==> src/rtl/mips_mem_arbiter_if.sv <==
// mips_mem_arbiter_if: CPU fetch/data ports plus the shared memory port.
// slave = arbiter side, master = CPU and memory side.
interface mips_mem_arbiter_if #(
    parameter int ADDR_W = 32,
    parameter int DATA_W = 32
);
    logic              if_req;
    logic [ADDR_W-1:0] if_addr;
    logic [DATA_W-1:0] if_rdata;
    logic              if_ack;
    logic              if_stall;
    logic              dm_req;
    logic              dm_we;
    logic [ADDR_W-1:0] dm_addr;
    logic [DATA_W-1:0] dm_wdata;
    logic [DATA_W-1:0] dm_rdata;
    logic              dm_ack;
    logic              dm_stall;
    logic              mem_en;
    logic              mem_we;
    logic [ADDR_W-3:0] mem_addr;
    logic [DATA_W-1:0] mem_wdata;
    logic [DATA_W-1:0] mem_rdata;

    modport slave (
        input  if_req, if_addr, dm_req, dm_we, dm_addr, dm_wdata, mem_rdata,
        output if_rdata, if_ack, if_stall, dm_rdata, dm_ack, dm_stall,
        output mem_en, mem_we, mem_addr, mem_wdata
    );

    modport master (
        output if_req, if_addr, dm_req, dm_we, dm_addr, dm_wdata, mem_rdata,
        input  if_rdata, if_ack, if_stall, dm_rdata, dm_ack, dm_stall,
        input  mem_en, mem_we, mem_addr, mem_wdata
    );
endinterface

==> src/rtl/mips_mem_arbiter.sv <==
// mips_mem_arbiter: serialises IF and DM accesses onto one single-port memory.
// Define MEM_ARB_STATS_EN to enable the saturating stall-cycle counters.
module mips_mem_arbiter #(
    parameter int ADDR_W     = 32,
    parameter int DATA_W     = 32,
    parameter int MEM_LAT    = 1,
    parameter int STARVE_MAX = 4
) (
    input  logic                clk,
    input  logic                rst_n,
    mips_mem_arbiter_if.slave   bus,
    output logic [31:0]         if_stall_cycles,
    output logic [31:0]         dm_stall_cycles
);
    localparam int WA = ADDR_W - 2;
    localparam int SW = $clog2(STARVE_MAX + 1);

    typedef enum logic [1:0] {IDLE, ISSUE, WAIT, ACK} state_t;

    state_t            state_q, state_d;
    logic [2:0]        cnt_q, cnt_d;
    logic              own_dm_q, own_dm_d;
    logic [WA-1:0]     addr_q, addr_d;
    logic              we_q, we_d;
    logic [DATA_W-1:0] wdata_q, wdata_d;
    logic [SW-1:0]     starve_q, starve_d;
    logic [DATA_W-1:0] if_rdata_q, if_rdata_d;
    logic [DATA_W-1:0] dm_rdata_q, dm_rdata_d;
    logic              starved, pick_if, issue;
    logic              if_ack_w, dm_ack_w;
    logic              if_stall_w, dm_stall_w;
    logic              unused_lsb;

    assign unused_lsb = ^{bus.if_addr[1:0], bus.dm_addr[1:0]};

    assign starved = starve_q >= SW'(STARVE_MAX);
    assign pick_if = bus.if_req && (!bus.dm_req || starved);

    always_ff @(posedge clk or negedge rst_n) begin
        if (!rst_n) begin
            state_q    <= IDLE;
            cnt_q      <= '0;
            own_dm_q   <= 1'b0;
            addr_q     <= '0;
            we_q       <= 1'b0;
            wdata_q    <= '0;
            starve_q   <= '0;
            if_rdata_q <= '0;
            dm_rdata_q <= '0;
        end else begin
            state_q    <= state_d;
            cnt_q      <= cnt_d;
            own_dm_q   <= own_dm_d;
            addr_q     <= addr_d;
            we_q       <= we_d;
            wdata_q    <= wdata_d;
            starve_q   <= starve_d;
            if_rdata_q <= if_rdata_d;
            dm_rdata_q <= dm_rdata_d;
        end
    end

    always_comb begin
        state_d    = state_q;
        cnt_d      = cnt_q;
        own_dm_d   = own_dm_q;
        addr_d     = addr_q;
        we_d       = we_q;
        wdata_d    = wdata_q;
        starve_d   = starve_q;
        if_rdata_d = if_rdata_q;
        dm_rdata_d = dm_rdata_q;
        unique case (state_q)
            IDLE: begin
                if (bus.if_req || bus.dm_req) begin
                    state_d  = ISSUE;
                    own_dm_d = !pick_if;
                    if (pick_if) begin
                        addr_d   = bus.if_addr[ADDR_W-1:2];
                        we_d     = 1'b0;
                        wdata_d  = '0;
                        starve_d = '0;
                    end else begin
                        addr_d  = bus.dm_addr[ADDR_W-1:2];
                        we_d    = bus.dm_we;
                        wdata_d = bus.dm_wdata;
                        if (bus.if_req && !starved)
                            starve_d = starve_q + 1'b1;
                    end
                end
            end
            ISSUE: begin
                state_d = WAIT;
                cnt_d   = 3'(MEM_LAT);
            end
            WAIT: begin
                // mem_rdata is valid in the last WAIT cycle
                if (cnt_q <= 3'd1) begin
                    cnt_d   = '0;
                    state_d = ACK;
                    if (!we_q) begin
                        if (own_dm_q) dm_rdata_d = bus.mem_rdata;
                        else          if_rdata_d = bus.mem_rdata;
                    end
                end else begin
                    cnt_d = cnt_q - 1'b1;
                end
            end
            ACK:     state_d = IDLE;
            default: state_d = IDLE;
        endcase
    end

    assign issue    = state_q == ISSUE;
    assign if_ack_w = (state_q == ACK) && !own_dm_q;
    assign dm_ack_w = (state_q == ACK) && own_dm_q;

    // Gated by rst_n so every output reads 0 while reset is held
    assign if_stall_w = rst_n && bus.if_req && !if_ack_w;
    assign dm_stall_w = rst_n && bus.dm_req && !dm_ack_w;

    assign bus.mem_en    = issue;
    assign bus.mem_we    = issue && we_q;
    assign bus.mem_addr  = issue ? addr_q : '0;
    assign bus.mem_wdata = issue ? wdata_q : '0;
    assign bus.if_ack    = if_ack_w;
    assign bus.dm_ack    = dm_ack_w;
    assign bus.if_rdata  = if_rdata_q;
    assign bus.dm_rdata  = dm_rdata_q;
    assign bus.if_stall  = if_stall_w;
    assign bus.dm_stall  = dm_stall_w;

`ifdef MEM_ARB_STATS_EN
    always_ff @(posedge clk or negedge rst_n) begin
        if (!rst_n) begin
            if_stall_cycles <= '0;
            dm_stall_cycles <= '0;
        end else begin
            if (if_stall_w && !(&if_stall_cycles))
                if_stall_cycles <= if_stall_cycles + 32'd1;
            if (dm_stall_w && !(&dm_stall_cycles))
                dm_stall_cycles <= dm_stall_cycles + 32'd1;
        end
    end
`else
    assign if_stall_cycles = '0;
    assign dm_stall_cycles = '0;
`endif
endmodule

==> src/flat_wrapper.sv <==
// flat-port wrapper written by rule: the top's interface ports become plain ports
module mips_mem_arbiter_flat 
#(
    parameter int ADDR_W     = 32,
    parameter int DATA_W     = 32,
    parameter int MEM_LAT    = 1,
    parameter int STARVE_MAX = 4
)
  (clk, rst_n, if_stall_cycles, dm_stall_cycles, bus_if_req, bus_if_addr, bus_dm_req, bus_dm_we, bus_dm_addr, bus_dm_wdata, bus_mem_rdata, bus_if_rdata, bus_if_ack, bus_if_stall, bus_dm_rdata, bus_dm_ack, bus_dm_stall, bus_mem_en, bus_mem_we, bus_mem_addr, bus_mem_wdata);
  mips_mem_arbiter_if #(.ADDR_W(ADDR_W), .DATA_W(DATA_W)) bus_i ();
  input  logic clk;
  input  logic rst_n;
  output logic [31:0] if_stall_cycles;
  output logic [31:0] dm_stall_cycles;
  input wire logic [$bits(bus_i.if_req)-1:0] bus_if_req;
  input wire logic [$bits(bus_i.if_addr)-1:0] bus_if_addr;
  input wire logic [$bits(bus_i.dm_req)-1:0] bus_dm_req;
  input wire logic [$bits(bus_i.dm_we)-1:0] bus_dm_we;
  input wire logic [$bits(bus_i.dm_addr)-1:0] bus_dm_addr;
  input wire logic [$bits(bus_i.dm_wdata)-1:0] bus_dm_wdata;
  input wire logic [$bits(bus_i.mem_rdata)-1:0] bus_mem_rdata;
  output wire logic [$bits(bus_i.if_rdata)-1:0] bus_if_rdata;
  output wire logic [$bits(bus_i.if_ack)-1:0] bus_if_ack;
  output wire logic [$bits(bus_i.if_stall)-1:0] bus_if_stall;
  output wire logic [$bits(bus_i.dm_rdata)-1:0] bus_dm_rdata;
  output wire logic [$bits(bus_i.dm_ack)-1:0] bus_dm_ack;
  output wire logic [$bits(bus_i.dm_stall)-1:0] bus_dm_stall;
  output wire logic [$bits(bus_i.mem_en)-1:0] bus_mem_en;
  output wire logic [$bits(bus_i.mem_we)-1:0] bus_mem_we;
  output wire logic [$bits(bus_i.mem_addr)-1:0] bus_mem_addr;
  output wire logic [$bits(bus_i.mem_wdata)-1:0] bus_mem_wdata;
  assign bus_i.if_req = bus_if_req;
  assign bus_i.if_addr = bus_if_addr;
  assign bus_i.dm_req = bus_dm_req;
  assign bus_i.dm_we = bus_dm_we;
  assign bus_i.dm_addr = bus_dm_addr;
  assign bus_i.dm_wdata = bus_dm_wdata;
  assign bus_i.mem_rdata = bus_mem_rdata;
  assign bus_if_rdata = bus_i.if_rdata;
  assign bus_if_ack = bus_i.if_ack;
  assign bus_if_stall = bus_i.if_stall;
  assign bus_dm_rdata = bus_i.dm_rdata;
  assign bus_dm_ack = bus_i.dm_ack;
  assign bus_dm_stall = bus_i.dm_stall;
  assign bus_mem_en = bus_i.mem_en;
  assign bus_mem_we = bus_i.mem_we;
  assign bus_mem_addr = bus_i.mem_addr;
  assign bus_mem_wdata = bus_i.mem_wdata;
  mips_mem_arbiter #(.ADDR_W(ADDR_W), .DATA_W(DATA_W), .MEM_LAT(MEM_LAT), .STARVE_MAX(STARVE_MAX)) u_core (.clk(clk), .rst_n(rst_n), .bus(bus_i), .if_stall_cycles(if_stall_cycles), .dm_stall_cycles(dm_stall_cycles));
endmodule
==> config.mk <==
export PLATFORM = asap7
export DESIGN_NAME = mips_mem_arbiter_flat
export DESIGN_NICKNAME = d
export VERILOG_FILES = /design/src/rtl/mips_mem_arbiter_if.sv /design/src/rtl/mips_mem_arbiter.sv /design/src/flat_wrapper.sv
export SDC_FILE = /design/constraint.sdc
export NUM_CORES = 1
export LEC_CHECK = 0
export ABC_AREA = 1
export BUFFER_PORTS_ARGS = -buffer_cell BUFx2_ASAP7_75t_R
export CAP_MARGIN = 20
export CORE_ASPECT_RATIO = 1.2
export CORE_MARGIN = 1.2
export CORE_UTILIZATION = 46
export CORNER = WC
export DETAILED_ROUTE_END_ITERATION = 8
export PLACE_DENSITY = 0.76
export SLEW_MARGIN = 10
export SYNTH_ARGS = -nofsm -noshare
export SYNTH_HDL_FRONTEND = slang
export SYNTH_SLANG_ARGS = --single-unit
export TNS_END_PERCENT = 20
==> constraint.sdc <==
# times in ps, capacitances in fF
create_clock -name clk -period 1110 [get_ports clk]
set_input_delay 55.5 -clock clk [delete_from_list [all_inputs] [get_ports clk]]
set_output_delay 55.5 -clock clk [all_outputs]
set_load 5 [all_outputs]
# Word level (Yosys, flattened, before mapping)
# Index checks and enable logic that the tools add are counted.
dict set report op_classes {
  n_addsub 2
  order_cmp 2
  n_eq_ne 5
  muxes 12
  n_bitwise 2
  reduce_logical 25
}
# cell n
set op_table {}
lappend op_table {{$mux 32} 2}
lappend op_table {{$mux 30} 2}
lappend op_table {{$logic_and 1x1->1} 9}
lappend op_table {{$mux 3} 3}
lappend op_table {{$pmux 2 s4} 1}
lappend op_table {{$reduce_and 4->1} 2}
lappend op_table {{$logic_not 1->1} 6}
lappend op_table {{$pmux 3 s2} 1}
lappend op_table {{$eq 2x2->1 const B} 2}
lappend op_table {{$mux 2} 2}
lappend op_table {{$ne 2x1->1 const B} 2}
lappend op_table {{$reduce_and 2->1} 2}
lappend op_table {{$reduce_bool 2->1} 2}
lappend op_table {{$add 3x1->3 const B} 1}
lappend op_table {{$ge 3x3->1 const B} 1}
lappend op_table {{$le 3x1->1 const B} 1}
lappend op_table {{$reduce_and 3->1} 1}
lappend op_table {{$sub 3x1->3 const B} 1}
lappend op_table {{$eq 2x1->1 const B} 1}
lappend op_table {{$logic_not 2->1} 1}
lappend op_table {{$logic_or 1x1->1} 2}
lappend op_table {{$not 1->1} 2}
lappend op_table {{$mux 1} 1}
dict set report word_totals {
  register_bits 136
  input_bits 133
  output_inout_bits 196
  wordCells 57
}

# Depth between registers and ports, before layout
# Gate-level depths: netlist (run 1).
dict set report logic_depth {
  depth_word 5
  mapped_depth 7
}

# Worst setup path after synthesis (run 1)
# No wires, ideal clock.
dict set report synth_timing {
  path_kind {reg2out}
  startpoint {register u_core.state_q[1]}
  endpoint {output port bus_mem_addr[0]}
  arrival_time_ps 323.6
  t_required_ps 1054.5
  slack_ps 730.9
  path_stages_with_launch 5
  path_buffers 2
  path_cell_list {DFFASRHQNx1 NAND2x1 BUFx2 BUFx3 NOR2x1}
}
dict set report synth_between {
  elab_chain_len 2
}
# element line_no
set synth_lines {}
lappend synth_lines {{from (decl)} mips_mem_arbiter.sv:20} ;# state_t state_q, state_d;
lappend synth_lines {{from (signal assigned)} mips_mem_arbiter.sv:51} ;# state_q <= state_d;
lappend synth_lines {{$eq 2x1->1} mips_mem_arbiter.sv:114} ;# assign issue = state_q == ISSUE;
lappend synth_lines {{$mux 30} mips_mem_arbiter.sv:124} ;# assign bus.mem_addr = issue ? addr_q : '0;
lappend synth_lines {{to (decl)} flat_wrapper.sv:30} ;# output wire logic [$bits(bus_i.mem_addr)-1:0] bus_mem_addr;
# No other way between the ends.

# Worst setup path after layout (run 1)
dict set report layout_timing {
  startpoint {register u_core.state_q[0]}
  endpoint {output port bus_mem_wdata[3]}
}
dict set report layout_between {
  elab_chain_len 2
}
# element line_no
set layout_lines {}
lappend layout_lines {{$eq 2x1->1} mips_mem_arbiter.sv:114}
lappend layout_lines {{$mux 32} mips_mem_arbiter.sv:125} ;# assign bus.mem_wdata = issue ? wdata_q : '0;
lappend layout_lines {{to (decl)} flat_wrapper.sv:31} ;# output wire logic [$bits(bus_i.mem_wdata)-1:0] bus_mem_wdata;
# No other way between the ends.

==> impl_results.rst, run 1 <==
.. list-table::
   :header-rows: 1

   * - Metric
     - Value
   * - Layout area overhead
     - 41.97%
   * - DP Worst Slack
     - around 540 ps
   * - Amount of wire on M3 after detailed routing
     - approximately 1400 microns
   * - Post-synthesis instance area
     - 111.4 sq um
   * - Height of the chip
     - between 15 and 20 microns
   * - Result of the run
     - finished, final reports clean
   * - Clock transition at the register clock pins on the worst setup and hold paths after CTS
     - around 26 ps
   * - Worst voltage drop across the vdd grid
     - about 2000 uV
   * - Pin slew with the least headroom to its limit
     - around 250 ps
   * - Overflow after GRT
     - 0
   * - Clk_skew
     - between 8 and 9 ps
   * - Number of fill cells in the layout
     - 1,153
   * - Horiz. Die Dim
     - approximately 17 microns
   * - Most instantiated cells after synthesis
     - 231 x OAI21x1_ASAP7_75t_R, 140 x INVx1_ASAP7_75t_R, 136 x DFFASRHQNx1_ASAP7_75t_R
   * - Sequential area share after synthesis
     - a little under half
   * - Clock buffer depth
     - 2
   * - Fraction of synthesis flops using an asynchronous set or reset pin
     - 100.0%
   * - Normalized max-slew margin
     - 20.96%
   * - Post-route setup slack
     - 468.7 ps
   * - Standby leakage power
     - about 1500 nW
   * - Hold path startpoint
     - bus_dm_wdata[0]
   * - Combined global-route utilization of all metal layers
     - between 10% and 20%
   * - Storage element area
     - around 52 sq um
   * - Max-cap violation count
     - 0
   * - Via count of the first global-routing pass
     - roughly 9,000
   * - Core Box Area
     - about 240 sq um
   * - H-tree levels
     - 4
   * - Die footprint
     - ~320 sq um
   * - Total via count after detailed routing
     - roughly 9,200
   * - Element type at the critical path end
     - output port
   * - # port buffers
     - 260
   * - Count of cell types in the netlist
     - 26
   * - Cell Rows
     - 62
   * - Number of clock sinks
     - 136
   * - Synthesized instance count
     - about 800
   * - Library cell with the highest instance count after synthesis
     - OAI21x1_ASAP7_75t_R
   * - Launch point of the worst reg-to-reg path
     - u_core.cnt_q[1]
   * - Share of layout cells above drive strength 1
     - 43.44%
   * - Power Total
     - roughly 0.00077 W
   * - Count of routing violations after the opening detailed-route iteration
     - ~180
   * - Class of the most critical setup path
     - flop to output port
   * - Final number of setup-violating endpoints
     - 0
   * - Routed length on M4
     - between 300 and 400 microns
   * - Starting density of the core
     - between 40% and 50%
   * - Worst hold path class
     - input pin to flop
   * - Utilization after layout
     - around 67%
   * - Dominant cell type by area after synthesis
     - DFFASRHQNx1_ASAP7_75t_R
   * - # Post-CTS Setup Buffers
     - 0
   * - Maximum number of pins on one net before global-route repair
     - 80
   * - Area of the multi-input gates
     - ~44 sq um
   * - Fin Setup TNS
     - 0 ps
   * - Synthesis Warnings
     - 1
   * - Summed area of non-filler cells in the final layout
     - 158.1 sq um
   * - Number of detailed-routing iterations run before antenna repair
     - 4
   * - Final routed DRC violation total
     - 0
   * - Post-place instance area
     - 134.4 sq um
   * - Dominant register cell in the synthesized netlist
     - DFFASRHQNx1_ASAP7_75t_R
   * - Wire length the detailed router placed on M2
     - approximately 900 microns
   * - Vias per cell
     - 5.849
   * - Mean area per synthesized cell
     - ~0.14 sq um
   * - Synth area leaders
     - DFFASRHQNx1_ASAP7_75t_R 46%, OAI21x1_ASAP7_75t_R 24%, NOR2x1_ASAP7_75t_R 7.6%, INVx1_ASAP7_75t_R 5.5%, BUFx2_ASAP7_75t_R 5.3%
   * - Clock period minus worst slack
     - roughly 640 ps
   * - Unrepaired setup endpoints after global routing
     - false
   * - Nature of the critical path startpoint
     - flop
   * - Weighted congestion at the end of routability-driven global placement
     - 0.5389
   * - Number of storage elements in the synthesis netlist
     - 136
   * - CTS Root Buffer Type
     - BUFx4_ASAP7_75t_R
   * - Crit path launch
     - u_core.state_q[0]
   * - Half-perimeter wire length of the detailed placement result
     - between 1500 and 2000 microns
   * - Layout net count
     - approximately 1,600
   * - Arrival time at the worst endpoint
     - roughly 600 ps
   * - Hold Path Stages
     - 5
   * - Cell Pwr Density
     - between 4000 and 5000 mW/mm^2
   * - Number of max-slew violations in the final report
     - 0
   * - Endpoints failing hold
     - 0
   * - Required time at the worst-slack endpoint
     - roughly 1100 ps
   * - Wire length per cell after detailed routing
     - 1.792 microns
   * - Count of boundary I/O pins
     - 329
   * - Final period utilization
     - between 50% and 60%
   * - Share of Yosys cell area claimed by the top area cell type
     - between 40% and 50%
   * - TritonCTS clock tree
     - done
   * - Number of routed nets with antenna violations
     - 0
   * - Final routed wirelength across all metal layers
     - about 2800 microns
   * - CTS Buf Count
     - 17
   * - Clock latency at the later pin of the worst-skew pair
     - 122 ps
   * - Wire length of the first global-routing pass
     - approximately 4500 microns
   * - Count of inserted antenna diode cells
     - 0
   * - Cells on worst reg2reg path
     - 5
   * - Max Fanout on Critical Path
     - 65
   * - Upper clock frequency limit
     - 1559 MHz
==> registers in the layout (all words and copies together) (netlist names) <==
signal	count
u_core.wdata_q	32
u_core.cnt_q	3
u_core.addr_q	30
u_core.bus.dm_rdata	32
u_core.starve_q	3
u_core.state_q	2
u_core.we_q	1
u_core.bus.if_rdata	32
u_core.own_dm_q	1
==> area by class of cell <==
| type | instances | share of cell area (%) |
|---|---|---|
| Multi-Input combinational cell | 420 | 27.95 |
| Sequential cell | 136 | 32.60 |
| Inverter | 143 | 3.993 |
| Tap cell | 124 | 2.287 |
| Timing Repair Buffer | 524 | 24.39 |
| Clock buffer | 23 | 2.766 |
| Tie cell | 200 | 5.533 |
| Clock inverter | 9 | 0.4795 |
==> metrics by stage <==
stage	hold WS [ps]	instances
2_1_floorplan	27.25	1013
3_3_place_gp	85.75	1293
3_5_place_dp	85.38	1293
4_1_cts	1.022	1578
5_1_grt	1.895	1579
6_report	8.123	1579
==> what timing repair did <==
item                       in CTS  in global routing
setup endpoints to repair       0                  0
hold endpoints to repair      194                  1
hold buffers                  253                  1
==> logic make-up after synthesis <==
| family | after synthesis | share of synthesized area, % |
|---|---|---|
| flip-flops | 136 | 46.29 |
| buffers and inverters | 257 | 13.95 |
| XOR/XNOR | 2 | 0.2880 |
| other | 2 | 0.07854 |
| AO/OA/AOI/OAI | 237 | 24.75 |
| AND/OR/NAND/NOR | 181 | 14.64 |
==> worst max-delay path: stages (launching register included) <==
cell                     delay (ps)
DFFASRHQNx1_ASAP7_75t_R         134
INVx1_ASAP7_75t_R                50
NAND2x1_ASAP7_75t_R              25
BUFx5_ASAP7_75t_R               129
NOR2x1_ASAP7_75t_R               54
BUFx2_ASAP7_75t_R                56
==> power by group <==
part / switching (W) / internal [W] / total (W)
Clock: 0.0000463 / 0.0000662 / 0.000113
Sequential: 0.0000295 / 0.000193 / 0.000223
Combinational: 0.000274 / 0.000155 / 0.000430
Total: 0.000349 / 0.000414 / 0.000765
==> cell usage in the layout, fill, tap and decap left out <==
cell type                Yosys  layout
AND2x2_ASAP7_75t_R           1       1
AND3x1_ASAP7_75t_R           2       2
AO21x1_ASAP7_75t_R           2       2
AOI21x1_ASAP7_75t_R          2       2
BUFx10_ASAP7_75t_R           0      18
BUFx2_ASAP7_75t_R           81     518
BUFx3_ASAP7_75t_R           22       1
BUFx4_ASAP7_75t_R            0       1
BUFx5_ASAP7_75t_R            0       4
BUFx6f_ASAP7_75t_R           4       1
BUFx8_ASAP7_75t_R            0       4
DFFASRHQNx1_ASAP7_75t_R    136     136
INVx1_ASAP7_75t_R          140     140
INVx2_ASAP7_75t_R            2       2
INVx3_ASAP7_75t_R            1       6
INVx4_ASAP7_75t_R            0       2
INVx5_ASAP7_75t_R            0       1
INVx6_ASAP7_75t_R            0       1
NAND2x1_ASAP7_75t_R          6       6
NAND2x2_ASAP7_75t_R          2       2
NAND3x1_ASAP7_75t_R          3       3
NOR2x1_ASAP7_75t_R          97      97
NOR2x2_ASAP7_75t_R           1       1
NOR3x1_ASAP7_75t_R           1       1
OA211x2_ASAP7_75t_R          1       1
OA21x2_ASAP7_75t_R           1       1
OAI21x1_ASAP7_75t_R        231     231
OR2x2_ASAP7_75t_R           65      65
OR3x1_ASAP7_75t_R            3       3
TIEHIx1_ASAP7_75t_R          1     136
TIELOx1_ASAP7_75t_R          1      64
XOR2x2_ASAP7_75t_R           2       2
==> per-layer routing <==
metal,up-vias,share of wire [%],GRT usage (%)
M1,3498,-,-
M2,4853,32,22.06
M3,709,49,21.45
M4,175,14,5.474
M5,0,5.5,3.793
M6,0,0,0
M7,-,0,0
==> final timing paths <==
| check | end | slack, ps |
|---|---|---|
| hold / removal | u_core.wdata_q[0] | 8 |
| max in group asynchronous | u_core.wdata_q[8] | 987 |
| hold reg to reg | u_core.bus.dm_rdata[21] | 93 |
| setup reg to reg | u_core.bus.if_rdata[6] | 534 |
| min in group asynchronous | u_core.bus.dm_rdata[28] | 21 |
| setup / recovery | bus_mem_wdata[3] | 469 |
Note: power is estimated with default switching activity, not from simulation.
==> run 2, diff against run 1 <==
PLACE_DENSITY = 0.78   (was 0.76)
clock period = 538 ps   (was 1110 ps; I/O delays follow)
==> run 2 against run 1 <==
Flip-flop and latch count unchanged. Die area unchanged. Critical path depth fell by 1. Utilization up 5.5 points. Register-to-register slack got worse by 480 ps. Via count increased by 14%. Sequential power up 110%.
==> impl_results.rst, run 2 (synthesis gave the netlist of run 1 again) <==
.. list-table::
   :header-rows: 1

   * - Metric
     - Value
   * - Element type at the critical path end
     - output port (unchanged)
   * - Nature of the critical path startpoint
     - flop (unchanged)
   * - Total via count after detailed routing
     - 10,530 (was 9,235)
   * - Most common library cell in the layout ignoring fill and taps
     - BUFx2_ASAP7_75t_R (unchanged)
   * - Utilization after layout
     - 72.23% (was 66.76%)
   * - Die footprint
     - 322.9 sq um (unchanged)
   * - Final routed DRC violation total
     - 0 (unchanged)
   * - Combined global-route utilization of all metal layers
     - 11.09% (was 10.74%)
   * - Unrepaired setup endpoints after global routing
     - false (unchanged)
   * - Most frequent cells in the layout
     - 683 x BUFx2_ASAP7_75t_R, 231 x OAI21x1_ASAP7_75t_R, 140 x INVx1_ASAP7_75t_R (was 518 x BUFx2_ASAP7_75t_R, 231 x OAI21x1_ASAP7_75t_R, 140 x INVx1_ASAP7_75t_R)
   * - Required time at the worst-slack endpoint
     - 511 ps (was 1055 ps)
   * - Horiz. Die Dim
     - 16.60 microns (unchanged)
   * - Standby leakage power
     - 1744 nW (was 1537 nW)
   * - Cells on worst reg2reg path
     - 7 (was 5)
   * - Clock buffer depth
     - 2 (unchanged)
   * - Post-place instance area
     - 135.0 sq um (was 134.4 sq um)
   * - Starting density of the core
     - 47.03% (unchanged)
   * - CP peak stage delay
     - 112 ps (was 134 ps)
   * - Wire length per cell after detailed routing
     - 1.945 microns (was 1.792 microns)
   * - Half-perimeter wire length of the detailed placement result
     - 1893 microns (was 1846 microns)
   * - Hold Path Stages
     - 6 (was 5)
   * - Final routed wirelength across all metal layers
     - 3405 microns (was 2829 microns)
   * - Max Fanout on Critical Path
     - 47 (was 65)
   * - Core Box Area
     - 236.8 sq um (unchanged)
   * - Count of boundary I/O pins
     - 329 (unchanged)
   * - Max-cap violation count
     - 0 (unchanged)
   * - Fin Setup TNS
     - 0 ps (unchanged)
   * - Slowest cell on crit path
     - DFFASRHQNx1_ASAP7_75t_R (unchanged)
   * - Vias per cell
     - 6.014 (was 5.849)
   * - Upper clock frequency limit
     - 2038 MHz
   * - H-tree levels
     - 4 (unchanged)
   * - Wire length of the first global-routing pass
     - 4655 microns (was 4540 microns)
   * - Cell Pwr Density
     - 9695 mW/mm^2 (was 4839 mW/mm^2)
   * - Final period utilization
     - approximately nine tenths
   * - CP bufs+invs
     - 2 (was 3)
   * - Normalized max-slew margin
     - 13.66% (was 20.96%)
   * - Clock latency at the later pin of the worst-skew pair
     - 124 ps (was 122 ps)
   * - Maximum number of pins on one net before global-route repair
     - 65 (was 80)
   * - Clk_skew
     - 8.252 ps (was 8.212 ps)
   * - Class of the most critical setup path
     - flop to output port (unchanged)
   * - Via count of the first global-routing pass
     - 9,105 (was 9,020)
   * - Endpoints failing hold
     - 0 (unchanged)
   * - Cell Rows
     - 62 (unchanged)
   * - Power Total
     - 0.001659 W (was 0.0007651 W)
   * - TritonCTS clock tree
     - done (unchanged)
   * - Height of the chip
     - 19.45 microns (unchanged)
   * - Layout net count
     - 1,747 (was 1,575)
   * - Count of routing violations after the opening detailed-route iteration
     - 167 (was 183)
   * - Final cell count without fillers
     - 1,751 (was 1,579)
   * - Pin slew with the least headroom to its limit
     - 276.3 ps (was 252.9 ps)
   * - Total stage count of the critical path
     - 4 (was 5)
   * - Worst voltage drop across the vdd grid
     - 4411 uV (was 2007 uV)
   * - # port buffers
     - 260 (unchanged)
   * - CTS Root Buffer Type
     - BUFx4_ASAP7_75t_R (unchanged)
   * - Clock period minus worst slack
     - 490.7 ps
   * - Layout area overhead
     - 53.59% (was 41.97%)
   * - Arrival time at the worst endpoint
     - 464 ps (was 586 ps)
   * - M4 track utilization from global routing
     - 6.001% (was 5.474%)
   * - Weighted congestion at the end of routability-driven global placement
     - 0.5379 (was 0.5389)
   * - Number of clock sinks
     - 136 (unchanged)
   * - GR Util M2
     - 22.01% (was 22.06%)
   * - Number of max-slew violations in the final report
     - 0 (unchanged)
   * - CTS Buf Count
     - 17 (unchanged)
   * - Count of inserted antenna diode cells
     - 0 (unchanged)
   * - Worst hold path class
     - input pin to flop (unchanged)
   * - Worst-path cell chain
     - NAND2x1 > BUFx8 > NOR2x1 > BUFx2 (was INVx1 > NAND2x1 > BUFx5 > NOR2x1 > BUFx2)
   * - Number of routed nets with antenna violations
     - 0 (unchanged)
   * - Result of the run
     - finished, final reports clean (unchanged)
   * - Clock transition at the register clock pins on the worst setup and hold paths after CTS
     - 24 ps (was 26 ps)
   * - Share of layout cells above drive strength 1
     - 49.42% (was 43.44%)
   * - Final number of setup-violating endpoints
     - 0 (unchanged)
   * - Busiest grt layer
     - M3 (was M2)
   * - Overflow after GRT
     - 0 (unchanged)
   * - Largest delay contributor family on the critical path
     - buffers and inverters (unchanged)
   * - M3 track utilization from global routing
     - 22.34% (was 21.45%)
   * - Summed area of non-filler cells in the final layout
     - 171.1 sq um (was 158.1 sq um)
   * - # placed instances
     - 1,298 (was 1,293)
   * - Number of detailed-routing iterations run before antenna repair
     - 4 (unchanged)
-- run 2: worst paths after layout --
| kind | end | start | slack, ps |
|---|---|---|---|
| setup / recovery | bus_mem_addr[27] | u_core.state_q[1] | 47 |
| hold / removal | u_core.bus.if_rdata[11] | bus_mem_rdata[11] | 6 |
| setup reg to reg | u_core.bus.dm_rdata[26] | u_core.state_q[1] | 50 |
| hold reg to reg | u_core.bus.dm_rdata[2] | u_core.bus.dm_rdata[2] | 94 |
| max in group asynchronous | u_core.cnt_q[1] | rst_n | 419 |
| min in group asynchronous | u_core.wdata_q[16] | rst_n | 9 |
-- run 2: metrics by stage --
| step | setup WS (ps) | hold WS, ps |
|---|---|---|
| after global placement | 93.18 | 47.66 |
| final | 47.26 | 5.567 |
| after floorplan | 163.3 | -1.348 |
| after global routing | 31.25 | 0.5032 |
| after CTS | 20.10 | -67.30 |
| after detailed placement | 90.44 | 47.09 |
-- run 2: layer usage --
layer,wire (microns),vias to the layer above
M7,0,-
M1,-,3842
M3,1725,987
M5,171,0
M2,1030,5513
M4,477,188
M6,0,0
-- run 2: where the power goes --
part	total [W]	leakage, nW	internal (W)	switching (W)
registers	0.000460	315	0.000398	0.0000614
logic	0.000959	1330	0.000360	0.000597
clock network	0.000240	104	0.000141	0.0000984
-- run 2: final cells by class --
cell class | instances | area, sq um
fill | 1038 | 65.77
tap | 124 | 3.616
clock inverter | 8 | 0.7144
timing repair buffer | 696 | 51.38
clock buffer | 24 | 4.549
tie | 200 | 8.748
inverter | 143 | 6.313
sequential | 136 | 51.55
multi-input combinational | 420 | 44.19
-- run 2: worst register-to-register path, stage by stage (launching register included) --
cell and delay (ps):
DFFASRHQNx1_ASAP7_75t_R 105, BUFx2_ASAP7_75t_R 47, INVx2_ASAP7_75t_R 20, NAND3x1_ASAP7_75t_R 30, BUFx5_ASAP7_75t_R 117, OAI21x1_ASAP7_75t_R 86
OAI21x1_ASAP7_75t_R 19, BUFx2_ASAP7_75t_R 32
-- run 2: repair_timing --
item	4_1_cts	5_1_grt
hold buffers	268	149
endpoints found under the setup margin	63	26
setup buffers	1	3
hold endpoints to repair	175	84
==> run 3, diff against run 2 <==
PLACE_DENSITY = default   (was 0.78)
PLACE_DENSITY_LB_ADDON = 0.05   (was default)
REMOVE_ABC_BUFFERS = 1   (was default)
==> run 3 against run 2 <==
Largest power group unchanged. Count of clock-buffer cells in the layout grew 4. Global-route usage shrank 0.52 points. Final area shrank 0.40%. Combinational power shrank 3.2%. Critical path type unchanged. Total power shrank 2.0%. Via count shrank 5.7%. Critical endpoint is now bus_mem_wdata[8]. Utilization shrank 0.29 points. Die area is the same. Clock power is essentially flat. Sequential power is essentially flat.
==> impl_results.rst, run 3 (synthesis gave the netlist of run 1 again) <==
.. list-table::
   :header-rows: 1

   * - Metric
     - Value
   * - Count of boundary I/O pins
     - 329 (unchanged)
   * - Overflow after GRT
     - 0 (unchanged)
   * - Number of routed nets with antenna violations
     - 0 (unchanged)
   * - Max Fanout on Critical Path
     - 37 (was 47)
   * - Endpoints failing hold
     - 0 (unchanged)
   * - Clock latency at the later pin of the worst-skew pair
     - 121 ps (was 124 ps)
   * - Count of inserted antenna diode cells
     - 0 (unchanged)
   * - Horiz. Die Dim
     - 16.60 microns (unchanged)
   * - Normalized max-slew margin
     - 16.56% (was 13.66%)
   * - TritonCTS clock tree
     - done (unchanged)
   * - Final period utilization
     - 96.91% (was 91.21%)
   * - Final cell count without fillers
     - 1,739 (was 1,751)
   * - Via count of the first global-routing pass
     - 9,072 (was 9,105)
   * - Element type at the critical path end
     - output port (unchanged)
   * - CP peak stage delay
     - 133 ps (was 112 ps)
   * - Required time at the worst-slack endpoint
     - 511 ps (about the same)
   * - Launch point of the worst reg-to-reg path
     - u_core.state_q[1] (unchanged)
   * - # placed instances
     - 1,298 (unchanged)
   * - Crit path launch
     - u_core.state_q[1] (unchanged)
   * - Layout net count
     - 1,735 (was 1,747)
   * - Number of detailed-routing iterations run before antenna repair
     - 4 (unchanged)
   * - Total via count after detailed routing
     - 9,930 (was 10,530)
   * - Maximum number of pins on one net before global-route repair
     - 65 (unchanged)
   * - Most frequent cells in the layout
     - 673 x BUFx2_ASAP7_75t_R, 231 x OAI21x1_ASAP7_75t_R, 140 x INVx1_ASAP7_75t_R (was 683 x BUFx2_ASAP7_75t_R, 231 x OAI21x1_ASAP7_75t_R, 140 x INVx1_ASAP7_75t_R)
   * - Cell Pwr Density
     - 9542 mW/mm^2 (was 9695 mW/mm^2)
   * - CTS Buf Count
     - 17 (unchanged)
   * - Result of the run
     - finished, final reports clean (unchanged)
   * - Final number of setup-violating endpoints
     - 0 (unchanged)
   * - Number of max-slew violations in the final report
     - 0 (unchanged)
   * - Clock buffer depth
     - 2 (unchanged)
   * - Cell Rows
     - 62 (unchanged)
   * - Combined global-route utilization of all metal layers
     - 10.57% (was 11.09%)
   * - Utilization after layout
     - 71.94% (was 72.23%)
   * - Max-cap violation count
     - 0 (unchanged)
   * - Top sig layer
     - M5 (unchanged)
   * - Slowest cell on crit path
     - DFFASRHQNx1_ASAP7_75t_R (unchanged)
   * - Pin slew with the least headroom to its limit
     - 267.0 ps (was 276.3 ps)
   * - Final routed DRC violation total
     - 0 (unchanged)
   * - Worst-path cell chain
     - NAND2x1 > BUFx6f > NOR2x1 > BUFx2 (was NAND2x1 > BUFx8 > NOR2x1 > BUFx2)
   * - Wire length the detailed router placed on M2
     - 1003 microns (was 1030 microns)
   * - Clock period minus worst slack
     - 521.4 ps (was 490.7 ps)
   * - Amount of wire on M3 after detailed routing
     - 1466 microns (was 1725 microns)
   * - Clk_skew
     - 6.713 ps (was 8.252 ps)
   * - Standby leakage power
     - 1734 nW (was 1744 nW)
   * - Share of layout cells above drive strength 1
     - 49.04% (was 49.42%)
   * - CTS Root Buffer Type
     - BUFx4_ASAP7_75t_R (unchanged)
   * - Layout area overhead
     - 52.98% (was 53.59%)
   * - Wire length per cell after detailed routing
     - 1.733 microns (was 1.945 microns)
   * - Setup slack, reg-to-reg
     - 63 ps (was 50 ps)
   * - Worst voltage drop across the vdd grid
     - 3981 uV (was 4411 uV)
   * - Die footprint
     - 322.9 sq um (unchanged)
   * - Upper clock frequency limit
     - 1918 MHz (was 2038 MHz)
   * - Arrival time at the worst endpoint
     - 494 ps (was 464 ps)
   * - Cells on worst reg2reg path
     - 6 (was 7)
   * - Class of the most critical setup path
     - flop to output port (unchanged)
   * - Final routed wirelength across all metal layers
     - 3014 microns (was 3405 microns)
   * - Most common library cell in the layout ignoring fill and taps
     - BUFx2_ASAP7_75t_R (unchanged)
   * - Weighted congestion at the end of routability-driven global placement
     - 0.5499 (was 0.5379)
   * - # port buffers
     - 260 (unchanged)
   * - Wire length of the first global-routing pass
     - 4458 microns (was 4655 microns)
   * - Vias per cell
     - 5.710 (was 6.014)
   * - Height of the chip
     - 19.45 microns (unchanged)
   * - H-tree levels
     - 4 (unchanged)
   * - RR Endpoint
     - u_core.bus.dm_rdata[27] (was u_core.bus.dm_rdata[26])
   * - Starting density of the core
     - 47.03% (unchanged)
   * - Clock transition at the register clock pins on the worst setup and hold paths after CTS
     - 23 ps (was 24 ps)
   * - Worst hold path class
     - input pin to asynchronous set/reset pin (was input pin to flop)
   * - Number of clock sinks
     - 136 (unchanged)
   * - Routed length on M4
     - 358 microns (was 477 microns)
   * - Nature of the critical path startpoint
     - flop (unchanged)
   * - Half-perimeter wire length of the detailed placement result
     - 1872 microns (was 1893 microns)
   * - Count of routing violations after the opening detailed-route iteration
     - 160 (was 167)
   * - Core Box Area
     - 236.8 sq um (unchanged)
-- run 3: worst max path at each step --
| stage | endpoint | cells after the start |
|---|---|---|
| global placement | bus_mem_addr[5] | 5 |
| finish | bus_mem_wdata[8] | 4 |
| CTS | bus_mem_addr[5] | 4 |
| global route | bus_mem_wdata[8] | 4 |
| floorplan | u_core.bus.dm_rdata[0] | 4 |
| detailed placement | bus_mem_addr[5] | 5 |
-- run 3: worst max-delay path: cells and delay by family (launching register included) --
family                 cells  cell delay, ps
DFF                        1             133
buffers and inverters      2             117
and+or+nand+nor            2              93
-- run 3: repair_timing --
action | CTS | global route
setup endpoints to repair | 63 | 0
hold endpoints to repair | 166 | 77
hold buffers | 267 | 141
setup buffers | 1 | 0
-- run 3: where the power goes --
part,internal [W],switching (W)
Clock,0.000149,0.0000914
Sequential,0.000398,0.0000582
Combinational,0.000347,0.000580
-- run 3: metrics by stage --
| step | hold WS (ps) | setup TNS [ps] | setup slack (ps) | power [W] | cell area [sq um] |
|---|---|---|---|---|---|
| after CTS | -66.15 | 0 | 26.55 | 0.001606 | 160.1 |
| after global placement | 50.09 | 0 | 96.43 | 0.001289 | 135.1 |
| final | 3.385 | 0 | 16.64 | 0.001626 | 170.4 |
| after global routing | 0.1227 | -2.911 | -2.911 | 0.001686 | 170.4 |
| after detailed placement | 49.91 | 0 | 98.53 | 0.001293 | 135.1 |
| after floorplan | -1.348 | -47531 | -351.8 | 0.001125 | 110.8 |
-- run 3: metal layers --
metal | track usage, % | up-vias
M1 | - | 3818
M2 | 21.83 | 5203
M3 | 21.09 | 714
M4 | 4.768 | 195
M5 | 4.250 | 0
M6 | 0 | 0
M7 | 0 | -
-- run 3: cell type report --
cell class / count / area, sq um
Fill cell: 1303 / 66.46
Clock buffer: 28 / 5.001
Sequential cell: 136 / 51.55
Clock inverter: 4 / 0.3208
Multi-Input combinational cell: 420 / 44.19
Tap cell: 124 / 3.616
Tie cell: 200 / 8.748
Timing Repair Buffer: 684 / 50.64
Inverter: 143 / 6.313
